--- config.mk ---
export PLATFORM = ihp-sg13g2
export DESIGN_NAME = s2mm_stream_framer
export DESIGN_NICKNAME = d
export VERILOG_FILES = /design/src/rtl/s2mm_stream_framer.sv
export SDC_FILE = /design/constraint.sdc
export NUM_CORES = 1
export LEC_CHECK = 0
export ABC_CLOCK_PERIOD_IN_PS = 1150
export BUFFER_PORTS_ARGS = -buffer_cell sg13g2_buf_2
export CAP_MARGIN = 20
export CORE_ASPECT_RATIO = 0.6
export CORE_MARGIN = 25
export CORE_UTILIZATION = 41
export CTS_BUF_LIST = sg13g2_buf_8
export DETAILED_ROUTE_END_ITERATION = 8
export PLACE_DENSITY = 0.77
export SLEW_MARGIN = 5
export SYNTH_ARGS = -nofsm -noshare
export SYNTH_HDL_FRONTEND = slang
export SYNTH_SLANG_ARGS = --single-unit
--- constraint.sdc ---
create_clock -name clk -period 1.15 [get_ports clk]
set_input_delay 0.115 -clock clk [delete_from_list [all_inputs] [get_ports clk]]
set_output_delay 0.115 -clock clk [all_outputs]
set_load 0.02 [all_outputs]
--- src/rtl/s2mm_stream_framer.sv ---
// s2mm_stream_framer
//   Cuts an unframed AXI4-Stream into packets of exactly BTT_BYTES bytes and
//   drives TLAST on the final beat of each packet, so that every S2MM command
//   completes on a packet boundary. A two-register skid buffer registers
//   ready/valid on both sides. It also keeps debug counters for emitted
//   packets and source overrun cycles.
//
// Ports
//   clk, aresetn    stream clock, async active-low reset
//   enable          run request, sampled only at packet boundaries
//   s_axis_*        raw input stream (tdata, tvalid, tready)
//   m_axis_*        framed output stream (tdata, tvalid, tlast, tkeep, tready)
//   pkt_count       count of TLAST handshakes, wraps
//   overrun_count   RUN cycles with s_tvalid=1 and s_tready=0, saturates
//   busy            high while in the RUN state
module s2mm_stream_framer #(
  parameter int unsigned DATA_WIDTH = 64,
  parameter int unsigned BTT_BYTES  = 4096
) (
  input  logic                    clk,
  input  logic                    aresetn,
  input  logic                    enable,
  input  logic [DATA_WIDTH-1:0]   s_axis_tdata,
  input  logic                    s_axis_tvalid,
  output logic                    s_axis_tready,
  output logic [DATA_WIDTH-1:0]   m_axis_tdata,
  output logic                    m_axis_tvalid,
  output logic                    m_axis_tlast,
  output logic [DATA_WIDTH/8-1:0] m_axis_tkeep,
  input  logic                    m_axis_tready,
  output logic [31:0]             pkt_count,
  output logic [31:0]             overrun_count,
  output logic                    busy
);

  localparam int unsigned BEATS = BTT_BYTES / (DATA_WIDTH / 8);
  localparam int unsigned CW    = $clog2(BEATS);
  localparam logic [CW-1:0] LastBeat = CW'(BEATS - 1);

  typedef enum logic [0:0] {StIdle, StRun} state_e;

  state_e                  r_state, w_state_next;
  logic [CW-1:0]           r_beat_cnt, w_beat_cnt_next;
  logic                    r_s_tready, w_s_tready_next;

  logic                    r_out_valid, w_out_valid_next;
  logic [DATA_WIDTH-1:0]   r_out_data, w_out_data_next;
  logic                    r_out_last, w_out_last_next;
  logic                    r_skid_valid, w_skid_valid_next;
  logic [DATA_WIDTH-1:0]   r_skid_data, w_skid_data_next;
  logic                    r_skid_last, w_skid_last_next;

  logic [31:0]             r_pkt_cnt;
  logic [31:0]             r_ovr_cnt;

  logic                    w_accept;
  logic                    w_in_last;
  logic                    w_out_free;
  logic                    w_out_hs;

  assign w_accept   = s_axis_tvalid & r_s_tready;
  assign w_in_last  = (r_beat_cnt == LastBeat);
  // out_reg can take a new beat if empty or handing its beat over this cycle
  assign w_out_free = ~r_out_valid | m_axis_tready;
  assign w_out_hs   = r_out_valid & m_axis_tready;

  // Framing FSM: leaving RUN is only possible on the edge that accepts the
  // last beat of a packet, so partial packets can never be produced.
  always_comb begin
    w_state_next    = r_state;
    w_beat_cnt_next = r_beat_cnt;
    if (w_accept) begin
      w_beat_cnt_next = w_in_last ? '0 : r_beat_cnt + CW'(1);
    end
    unique case (r_state)
      StIdle: begin
        if (enable) w_state_next = StRun;
      end
      StRun: begin
        if (w_accept && w_in_last && !enable) w_state_next = StIdle;
      end
      default: w_state_next = StIdle;
    endcase
  end

  // Skid buffer next state. skid_reg only fills when out_reg is stalled.
  always_comb begin
    w_out_valid_next  = r_out_valid;
    w_out_data_next   = r_out_data;
    w_out_last_next   = r_out_last;
    w_skid_valid_next = r_skid_valid;
    w_skid_data_next  = r_skid_data;
    w_skid_last_next  = r_skid_last;
    if (w_out_free) begin
      if (r_skid_valid) begin
        w_out_valid_next = 1'b1;
        w_out_data_next  = r_skid_data;
        w_out_last_next  = r_skid_last;
        if (w_accept) begin
          w_skid_data_next = s_axis_tdata;
          w_skid_last_next = w_in_last;
        end else begin
          w_skid_valid_next = 1'b0;
        end
      end else if (w_accept) begin
        w_out_valid_next = 1'b1;
        w_out_data_next  = s_axis_tdata;
        w_out_last_next  = w_in_last;
      end else begin
        w_out_valid_next = 1'b0;
      end
    end else if (w_accept) begin
      w_skid_valid_next = 1'b1;
      w_skid_data_next  = s_axis_tdata;
      w_skid_last_next  = w_in_last;
    end
    // Ready looks only at next-state values, so m_axis_tready never reaches
    // s_axis_tready combinationally.
    w_s_tready_next = (w_state_next == StRun) & ~w_skid_valid_next;
  end

  always_ff @(posedge clk or negedge aresetn) begin
    if (!aresetn) begin
      r_state      <= StIdle;
      r_beat_cnt   <= '0;
      r_s_tready   <= 1'b0;
      r_out_valid  <= 1'b0;
      r_out_data   <= '0;
      r_out_last   <= 1'b0;
      r_skid_valid <= 1'b0;
      r_skid_data  <= '0;
      r_skid_last  <= 1'b0;
    end else begin
      r_state      <= w_state_next;
      r_beat_cnt   <= w_beat_cnt_next;
      r_s_tready   <= w_s_tready_next;
      r_out_valid  <= w_out_valid_next;
      r_out_data   <= w_out_data_next;
      r_out_last   <= w_out_last_next;
      r_skid_valid <= w_skid_valid_next;
      r_skid_data  <= w_skid_data_next;
      r_skid_last  <= w_skid_last_next;
    end
  end

  always_ff @(posedge clk or negedge aresetn) begin
    if (!aresetn) begin
      r_pkt_cnt <= '0;
      r_ovr_cnt <= '0;
    end else begin
      if (w_out_hs && r_out_last) r_pkt_cnt <= r_pkt_cnt + 32'd1;
      if ((r_state == StRun) && s_axis_tvalid && !r_s_tready && (r_ovr_cnt != '1)) begin
        r_ovr_cnt <= r_ovr_cnt + 32'd1;
      end
    end
  end

  assign s_axis_tready = r_s_tready;
  assign m_axis_tdata  = r_out_data;
  assign m_axis_tvalid = r_out_valid;
  assign m_axis_tlast  = r_out_last;
  assign m_axis_tkeep  = '1;
  assign pkt_count     = r_pkt_cnt;
  assign overrun_count = r_ovr_cnt;
  assign busy          = (r_state == StRun);

endmodule

==> impl_metrics.env, run 1 <==
export IMPL_finalClockSkew_ns=0.00819
export IMPL_grt_max_degree=9
export IMPL_min_path_type="in -> reg"
export IMPL_worst_pin_slew_ns=0.262
export IMPL_clk_latency_ns=0.26
export IMPL_die_area_um2=63700
export IMPL_reg2reg_from="overrun_count[14]"
export IMPL_setup_worst_path_start="overrun_count[14]"
export IMPL_start_util_pct=42.4
export IMPL_hold_path_cell_count=2
export IMPL_rsz0062_at_grt="true"
export IMPL_status="finished, violations left"
export IMPL_setup_slack_ns=-0.0700
export IMPL_drt_wl_total_mm=35.9
export IMPL_antenna_found_initial=0
export IMPL_worstPathRequired_ns=1.29
export IMPL_drt_initial_drc_count=302
export IMPL_max_stage_delay_ns=0.19
export IMPL_die_height_um=206
export IMPL_dp_cells=1186
export IMPL_violations="negative setup slack"
export IMPL_synthCells=828
export IMPL_crit_family="simple AND/OR/NAND/NOR gates"
export IMPL_rows=40
export IMPL_p_leak_nw=1260
export IMPL_drt_vias_per_instance=5.76
export IMPL_nWellTaps=0
export IMPL_worstSetupPathType="reg -> reg"
export IMPL_vias=7182
export IMPL_max_slew_margin_pct=89.5
export IMPL_yosys_area_top_type="dfrbpq_1"
export IMPL_pre_cts_slack_ns=-0.0721
export IMPL_setup_viol=23
export IMPL_io_pins=209
export IMPL_netlist_area_um2=16600
export IMPL_synthTopCellsByCount="dfrbpq_1, nand2_1, a21oi_1, o21ai_1, mux2_1"
export IMPL_wirelength_metal2_mm=18.8
export IMPL_cts_root_buf="buf_8"
export IMPL_crit_path_end_kind="register"
export IMPL_area_growth_pct=29.0
export IMPL_synthFlopType="dfrbpq_1"
export IMPL_cts_sinks=207
export IMPL_wire_per_inst_um=28.8
export IMPL_cp_start_kind="register"
export IMPL_grt_pass1_vias=7830
export IMPL_crit_cells=7
export IMPL_core_um2=39100
export IMPL_drv_slew=0
export IMPL_drc=0
export IMPL_tritoncts="done"
export IMPL_layout_cells_non_filler=1246
export IMPL_num_antenna_cells=0
export IMPL_fin_crit_sh_pct=106
export IMPL_grt_pass1_wl_mm=54.3
export IMPL_drt_pass1_iterations=4
export IMPL_yosys_warnings=1
export IMPL_critical_path_buf_inv_count=2
export IMPL_wl_metal4_um=444
export IMPL_place_detailed_hpwl_mm=28.9
export IMPL_fmax_ghz=0.820
export IMPL_die_x_um=310
export IMPL_final_layout_size_suffix_gt1_share_pct=30.1
export IMPL_port_buffers=200
export IMPL_r2r_end="overrun_count[29]"
export IMPL_rrSetupSlack_ns=-0.07
export IMPL_slowest_stage="dfrbpq_2"
export IMPL_cts_buffers=31
export IMPL_layout_min_cycle_time_ns=1.22
export IMPL_fin_util_pct=54.7
export IMPL_cp_max_fo=6
export IMPL_finalPower_mw=24.3
export IMPL_reg2reg_depth=7
export IMPL_clk_pin_slew_worst_paths_ns=0.03
export IMPL_endpoint="overrun_count[29]"
export IMPL_layout_nets=1314
export IMPL_max_cap_violations=0
export IMPL_grt_total_usage_pct=7.15
export IMPL_hold_buffers=0
export IMPL_ys_top_cells_by_area="dfrbpq_1, mux2_1, nand2_1"
export IMPL_antenna_left=0
export IMPL_hold_viol_final=0
export IMPL_gp_congestion=0.542
export IMPL_htree_levels=2
export IMPL_synth_top_cell_area_share_pct=61.2
export IMPL_cts_buffer_depth=3
export IMPL_ys_types=31
export IMPL_crit_chain="nand4_1, nor4_2, buf_2, nand4_1, buf_4, nor4_2, xor2_1"
export IMPL_grt_overflow=0
export IMPL_synth_seq_cells=207
export IMPL_critPathArrivalTime_ns=1.36
export IMPL_drv_fanout=0
export IMPL_synth_most_common_cell="dfrbpq_1"
export IMPL_ys_seq_area_share_pct=61.2
export IMPL_vdd_drop_max_mv=16.6
export IMPL_wl_metal3_mm=16.7
export IMPL_avgSynthCellArea_um2=20.0
export IMPL_p_per_area_nw_per_um2=1130
export IMPL_fin_hold_ws_ns=0.0316
==> where the power goes <==
| part | internal (mW) | total (mW) | switching [mW] |
|---|---|---|---|
| clock | 2.12 | 3.88 | 1.76 |
| sequential | 13.0 | 13.9 | 0.841 |
| combinational | 3.23 | 6.54 | 3.31 |
==> per-layer routing <==
layer / GRT usage, % / share of wire [%] / vias up
Metal5: 0 / 0 / -
Metal4: 0 / 1.2 / 0
Metal3: 12.5 / 46 / 58
Metal2: 16.5 / 52 / 3302
Metal1: - / - / 3822
==> kinds of logic (layout without fill, tap and decap cells) <==
logic type                count (synthesis)  count (layout)  share of synthesized area [%]
and+or+nand+nor                         274             274                           14.9
DFF                                     207             207                           61.2
AOI/OAI and AO/OA                       146             146                           8.02
buffers and inverters                    72             483                           3.21
muxes                                    66              66                           7.22
xor gates and xnor gates                 62              62                           5.43
other                                     1               8                         0.0438
==> metrics by stage <==
stage	instance area (µm²)	setup TNS [ns]
2_1_floorplan	16700	-0.938
3_3_place_gp	20200	-0.333
3_5_place_dp	20200	-0.848
4_1_cts	21200	-0.277
5_1_grt	21400	-3.32
6_report	21400	-0.618
==> state kept, by name (all words and copies together) (netlist names) <==
name           count
m_axis_tdata      64
r_skid_data       64
overrun_count     32
pkt_count         32
r_beat_cnt         9
busy               1
m_axis_tlast       1
m_axis_tvalid      1
r_skid_last        1
r_skid_valid       1
s_axis_tready      1
==> layout by cell type (no fill, tap or decap), drive strengths merged, types with 18 or more instances in the layout <==
cell    netlist  routed
o21ai        72      72
nor2         18      18
buf          57     467
mux2         66      66
a21oi        72      72
xnor2        43      43
nand4        24      24
nand2        92      92
xor2         19      19
nand3        24      24
nor2b        65      65
dfrbpq      207     207
==> repair_timing <==
item | in CTS | in global routing
setup endpoints to repair | 36 | 101
setup buffers | 19 | 14
resized for setup | 12 | 32
pin swaps | 22 | 46
gates cloned | 0 | 0
==> area by class of cell <==
class                   count  area (µm²)
clock inverters             1        5.44
clock buffers              33         778
fillers                  2066       17700
flip-flops and latches    207       10200
tie cells                   8        58.1
inverters                  15        83.5
repair buffers            434        4220
multi-input cells         548        6070
==> worst min path at each step <==
stage / endpoint / slack (ns) / startpoint
4_1_cts: busy / 0.003 / enable
6_report: busy / 0.03 / enable
3_3_place_gp: m_axis_tdata[16] / 0.27 / m_axis_tdata[16]
3_5_place_dp: pkt_count[31] / 0.27 / pkt_count[31]
5_1_grt: busy / 0.008 / enable
2_1_floorplan: busy / 0.21 / aresetn
Note: power is estimated with default switching activity, not from simulation.
==> run 2, diff against run 1 <==
--- a/config.mk
+++ b/config.mk
@@ -13,6 +13,7 @@
 export CORE_UTILIZATION = 41
 export CTS_BUF_LIST = sg13g2_buf_8
 export DETAILED_ROUTE_END_ITERATION = 8
+export MAX_ROUTING_LAYER = Metal4
 export PLACE_DENSITY = 0.77
 export SLEW_MARGIN = 5
 export SYNTH_ARGS = -nofsm -noshare
==> run 2 against run 1 <==
The run still ends with negative setup slack unresolved; first-iteration DRC count shrank 7.0%; cell count stayed put; count of clock-buffer cells in the layout did not move; largest power group unchanged.
==> impl_metrics.env, run 2 (synthesis results as in run 1) <==
export IMPL_status="finished, violations left"
export IMPL_violations="negative setup slack"
export IMPL_clk_latency_ns=0.26
export IMPL_place_area_um2=20200
export IMPL_grt_pass1_wl_mm=54.3
export IMPL_gp_congestion=0.674
export IMPL_drt_vias_per_instance=5.75
export IMPL_cts_buffers=31
export IMPL_rsz0062_at_grt="true"
export IMPL_drv_fanout=0
export IMPL_fin_crit_sh_pct=105
export IMPL_cp_start_kind="register"
export IMPL_antenna_left=0
export IMPL_grt_pass1_vias=7896
export IMPL_rows=40
export IMPL_drv_slew=0
export IMPL_wire_per_inst_um=28.8
export IMPL_cp_max_fo=6
export IMPL_crit_path_end_kind="register"
export IMPL_grt_overflow=0
export IMPL_layout_nets=1314
export IMPL_tns_ns=-0.483
export IMPL_finalInstanceArea_um2=21400
export IMPL_fmax_ghz=0.827
export IMPL_fin_hold_ws_ns=0.0329
export IMPL_multi_input_area_um2=6070
export IMPL_drt_pass1_iterations=4
export IMPL_worstPathRequired_ns=1.29
export IMPL_antenna_found_initial=0
export IMPL_nWellTaps=0
export IMPL_hp_start="enable"
export IMPL_die_area_um2=63700
export IMPL_worstSetupPathType="reg -> reg"
export IMPL_final_layout_size_suffix_gt1_share_pct=30.1
export IMPL_layout_common_cells="buf_2, dfrbpq_1, buf_1"
export IMPL_die_x_um=310
export IMPL_drt_wl_total_mm=35.9
export IMPL_grt_max_degree=9
export IMPL_critPathArrivalTime_ns=1.35
export IMPL_io_pins=209
export IMPL_vdd_drop_max_mv=16.6
export IMPL_p_leak_nw=1260
export IMPL_drc=0
export IMPL_die_height_um=206
export IMPL_cts_buffer_depth=3
export IMPL_layout_min_cycle_time_ns=1.21
export IMPL_start_util_pct=42.4
export IMPL_drt_initial_drc_count=281
export IMPL_max_slew_margin_pct=88.8
export IMPL_vias=7167
export IMPL_seq_area_um2=10200
export IMPL_reg2reg_from="overrun_count[14]"
export IMPL_min_path_type="in -> reg"
export IMPL_cts_root_buf="buf_8"
export IMPL_htree_levels=2
export IMPL_grt_total_usage_pct=9.92
export IMPL_p_per_area_nw_per_um2=1140
export IMPL_tritoncts="done"
export IMPL_final_common_cell="buf_2"
export IMPL_cts_sinks=207
export IMPL_setup_slack_ns=-0.0591
export IMPL_setup_viol=23
export IMPL_port_buffers=200
export IMPL_fillCellCount=2066
export IMPL_setup_worst_path_start="overrun_count[14]"
export IMPL_area_growth_pct=29.0
export IMPL_core_um2=39100
export IMPL_clk_pin_slew_worst_paths_ns=0.03
export IMPL_finalClockSkew_ns=0.0120
export IMPL_max_cap_violations=0
export IMPL_worst_pin_slew_ns=0.280
export IMPL_hold_viol_final=0
export IMPL_num_antenna_cells=0
export IMPL_pre_cts_slack_ns=-0.0721
export IMPL_fin_util_pct=54.7
export IMPL_place_detailed_hpwl_mm=28.9
export IMPL_rrSetupSlack_ns=-0.06
[run 2: cell counts in the layout (fill, tap and decap cells not counted)]
No cell type changed its count.
[run 2: final cells by class]
class,instances,area share (%)
clock inverters,1,0.0254
clock buffers,33,3.64
repair buffers,434,19.7
inverters,15,0.390
flip-flops and latches,207,47.6
multi-input cells,548,28.4
tie cells,8,0.271
[run 2: repair_timing]
item / CTS / global route
resized for setup: 12 / 32
endpoints found under the hold margin: 0 / 0
pin swaps: 22 / 46
setup endpoints to repair: 36 / 101
setup buffers: 19 / 14
hold buffers: 0 / 0
[run 2: stage by stage]
step                power, mW  std cells
finish                   24.3       1246
global route             25.5       1246
CTS                      24.4       1238
detailed placement       20.5       1186
global placement         20.3       1186
floorplan                17.3        835
[run 2: metal layers]
| metal | GRT usage [%] | routed length, µm | share of wire, % |
|---|---|---|---|
| Metal3 | 12.6 | 16700 | 47 |
| Metal2 | 16.4 | 18900 | 53 |
| Metal5 | - | 0 | 0 |
| Metal4 | 0 | 264 | 0.74 |
[run 2: worst paths after layout]
check	cells past startpoint	to
setup / recovery	7	overrun_count[29]
hold / removal	2	busy
setup reg to reg	7	overrun_count[29]
hold reg to reg	2	m_axis_tdata[30]
max in group asynchronous	4	m_axis_tdata[15]
min in group asynchronous	1	m_axis_tdata[25]
[run 2: worst max-delay path, cell delays in order, from the launching register on]
cell and delay (ns):
dfrbpq_2 0.19, nand4_1 0.16, nor4_2 0.13, buf_2 0.13, nand4_1 0.11, buf_4 0.12, nor4_2 0.13, xor2_1 0.12
[run 2: report_power, final]
part           switching (mW)  total [mW]  internal, mW
logic                    3.33        6.56          3.23
registers               0.843        13.9          13.0
clock network            1.76        3.88          2.12
total                    5.93        24.3          18.4
==> run 3, diff against run 2 <==
--- a/config.mk
+++ b/config.mk
@@ -10,11 +10,10 @@
 export CAP_MARGIN = 20
 export CORE_ASPECT_RATIO = 0.6
 export CORE_MARGIN = 25
-export CORE_UTILIZATION = 41
+export CORE_UTILIZATION = 26
 export CTS_BUF_LIST = sg13g2_buf_8
 export DETAILED_ROUTE_END_ITERATION = 8
 export MAX_ROUTING_LAYER = Metal4
-export PLACE_DENSITY = 0.77
 export SLEW_MARGIN = 5
 export SYNTH_ARGS = -nofsm -noshare
 export SYNTH_HDL_FRONTEND = slang
==> run 3 against run 2 <==
Maximum frequency decreased by 1.2%; critical endpoint is now pkt_count[28]; register-to-register slack barely moved; wire length rose by 5.2%; final area up 1.9%; first-iteration DRC count rose by 18%; the run still ends with negative setup slack unresolved; core utilization is 20 points lower; largest cell class unchanged; combinational power rose by 8.2%; flip-flop and latch count did not move; hold slack got worse by 0.00096 ns; clock power grew 1%.
==> impl_metrics.env, run 3 (synthesis results as in run 1) <==
export IMPL_worstSetupPathType="reg -> reg"
export IMPL_drv_fanout=0
export IMPL_core_um2=62700
export IMPL_area_growth_pct=31.5
export IMPL_fillCellCount=3933
export IMPL_die_area_um2=92400
export IMPL_fmax_ghz=0.818
export IMPL_finalClockSkew_ns=0.00513
export IMPL_port_buffers=200
export IMPL_io_pins=209
export IMPL_final_layout_size_suffix_gt1_share_pct=31.9
export IMPL_rsz0062_at_grt="true"
export IMPL_cp_max_fo=3
export IMPL_p_per_area_nw_per_um2=1140
export IMPL_drc=0
export IMPL_max_stage_delay_ns=0.19
export IMPL_rows=51
export IMPL_min_path_type="in -> reg"
export IMPL_vias=7067
export IMPL_hold_viol_final=0
export IMPL_tritoncts="done"
export IMPL_num_antenna_cells=0
export IMPL_tns_ns=-0.505
export IMPL_finalPower_mw=24.9
export IMPL_drv_slew=0
export IMPL_gp_congestion=0.609
export IMPL_max_slew_margin_pct=89.5
export IMPL_layout_min_cycle_time_ns=1.22
export IMPL_fin_util_pct=34.7
export IMPL_p_leak_nw=2720
export IMPL_finalInstanceArea_um2=21800
export IMPL_antenna_found_initial=0
export IMPL_grtUsagemetal2_pct=13.3
export IMPL_layout_nets=1310
export IMPL_grt_util_metal4_pct=0
export IMPL_cts_buffers=31
export IMPL_grt_pass1_vias=7775
export IMPL_vdd_drop_max_mv=11.0
export IMPL_fin_crit_sh_pct=106
export IMPL_drt_vias_per_instance=5.69
export IMPL_crit_path_end_kind="register"
export IMPL_grt_util_metal3_pct=8.14
export IMPL_crit_family="simple AND/OR/NAND/NOR gates"
export IMPL_slowest_stage="dfrbpq_2"
export IMPL_cts_buffer_depth=3
export IMPL_clk_pin_slew_worst_paths_ns=0.03
export IMPL_die_x_um=376
export IMPL_setup_viol=19
export IMPL_place_detailed_hpwl_mm=30.2
export IMPL_setup_slack_ns=-0.0732
export IMPL_grt_overflow=0
export IMPL_cts_sinks=207
export IMPL_worstPathRequired_ns=1.30
export IMPL_start_util_pct=26.4
export IMPL_drt_initial_drc_count=332
export IMPL_critical_path_buf_inv_count=3
export IMPL_drt_pass1_iterations=4
export IMPL_die_height_um=246
export IMPL_grt_max_degree=9
export IMPL_place_area_um2=20400
export IMPL_layout_common_cells="buf_2, dfrbpq_1, buf_1"
export IMPL_max_cap_violations=0
export IMPL_status="finished, violations left"
export IMPL_antenna_left=0
export IMPL_grt_busiest_layer="Metal2"
export IMPL_wire_per_inst_um=30.4
export IMPL_grt_pass1_wl_mm=56.9
export IMPL_violations="negative setup slack"
export IMPL_drt_wl_total_mm=37.7
export IMPL_cp_start_kind="register"
export IMPL_nWellTaps=0
export IMPL_final_common_cell="buf_2"
export IMPL_worst_pin_slew_ns=0.263
export IMPL_critPathArrivalTime_ns=1.37
export IMPL_clk_latency_ns=0.27
export IMPL_fin_hold_ws_ns=0.0319
export IMPL_crit_chain="nand4_1, nor4_2, buf_2, buf_2, buf_8, nand4_1, xnor2_1"
export IMPL_grt_total_usage_pct=7.21
export IMPL_htree_levels=2
export IMPL_cts_root_buf="buf_8"
-- run 3: cell types whose count changed in the layout (fill, tap and decap cells not counted), moves of 4 or more --
cell,before,now
buf_1,154,127
buf_16,1,6
buf_4,8,12
buf_8,66,76
dlygate4sd3_1,0,4
nand2_1,86,80
nand2_2,6,12
-- run 3: layer usage --
| metal | vias up | wire [µm] |
|---|---|---|
| Metal5 | - | 0 |
| Metal4 | 0 | 42 |
| Metal3 | 18 | 15700 |
| Metal2 | 3233 | 22000 |
| Metal1 | 3816 | - |
-- run 3: what timing repair did --
item                                    CTS  global route
endpoints found under the hold margin     2             2
gates cloned                              0             0
pin swaps                                18            41
endpoints found under the setup margin   75           116
hold buffers                              2             2
gates resized for setup                  16            58
setup buffers                            16            11
-- run 3: area by class of cell --
cell class                 count  area (µm²)  share of cell area [%]
sequential                   207       10200                    46.7
tie                            8        58.1                   0.266
timing repair buffer         430        4610                    21.1
inverter                      15        81.6                   0.375
clock inverter                 1        5.44                  0.0250
multi-input combinational    548        6090                    27.9
clock buffer                  33         778                    3.57
-- run 3: worst paths after layout --
path | startpoint | end | slack, ns | cells past startpoint
min in group asynchronous | aresetn | m_axis_tdata[21] | 0.15 | 1
max in group asynchronous | aresetn | r_skid_data[44] | 0.55 | 4
min reg2reg | pkt_count[31] | pkt_count[31] | 0.27 | 1
min | enable | busy | 0.03 | 2
max reg2reg | pkt_count[9] | pkt_count[28] | -0.07 | 7
max | pkt_count[9] | pkt_count[28] | -0.07 | 7
-- run 3: power by group --
| group | internal [mW] | total (mW) | switching [mW] |
|---|---|---|---|
| Sequential | 13.0 | 13.9 | 0.838 |
| Combinational | 3.65 | 7.10 | 3.45 |
| Clock | 2.12 | 3.92 | 1.80 |
-- run 3: worst register-to-register path, stage by stage (launching register included) --
cell	delay [ns]
dfrbpq_2	0.19
nand4_1	0.17
nor4_2	0.14
buf_2	0.14
buf_2	0.11
buf_8	0.07
nand4_1	0.14
xnor2_1	0.14
-- run 3: stage by stage --
stage,setup slack [ns],std cells
6_report,-0.0732,1242
3_3_place_gp,-0.0514,1187
3_5_place_dp,-0.0667,1187
5_1_grt,-0.167,1242
4_1_cts,-0.0520,1239
2_1_floorplan,-0.0815,835
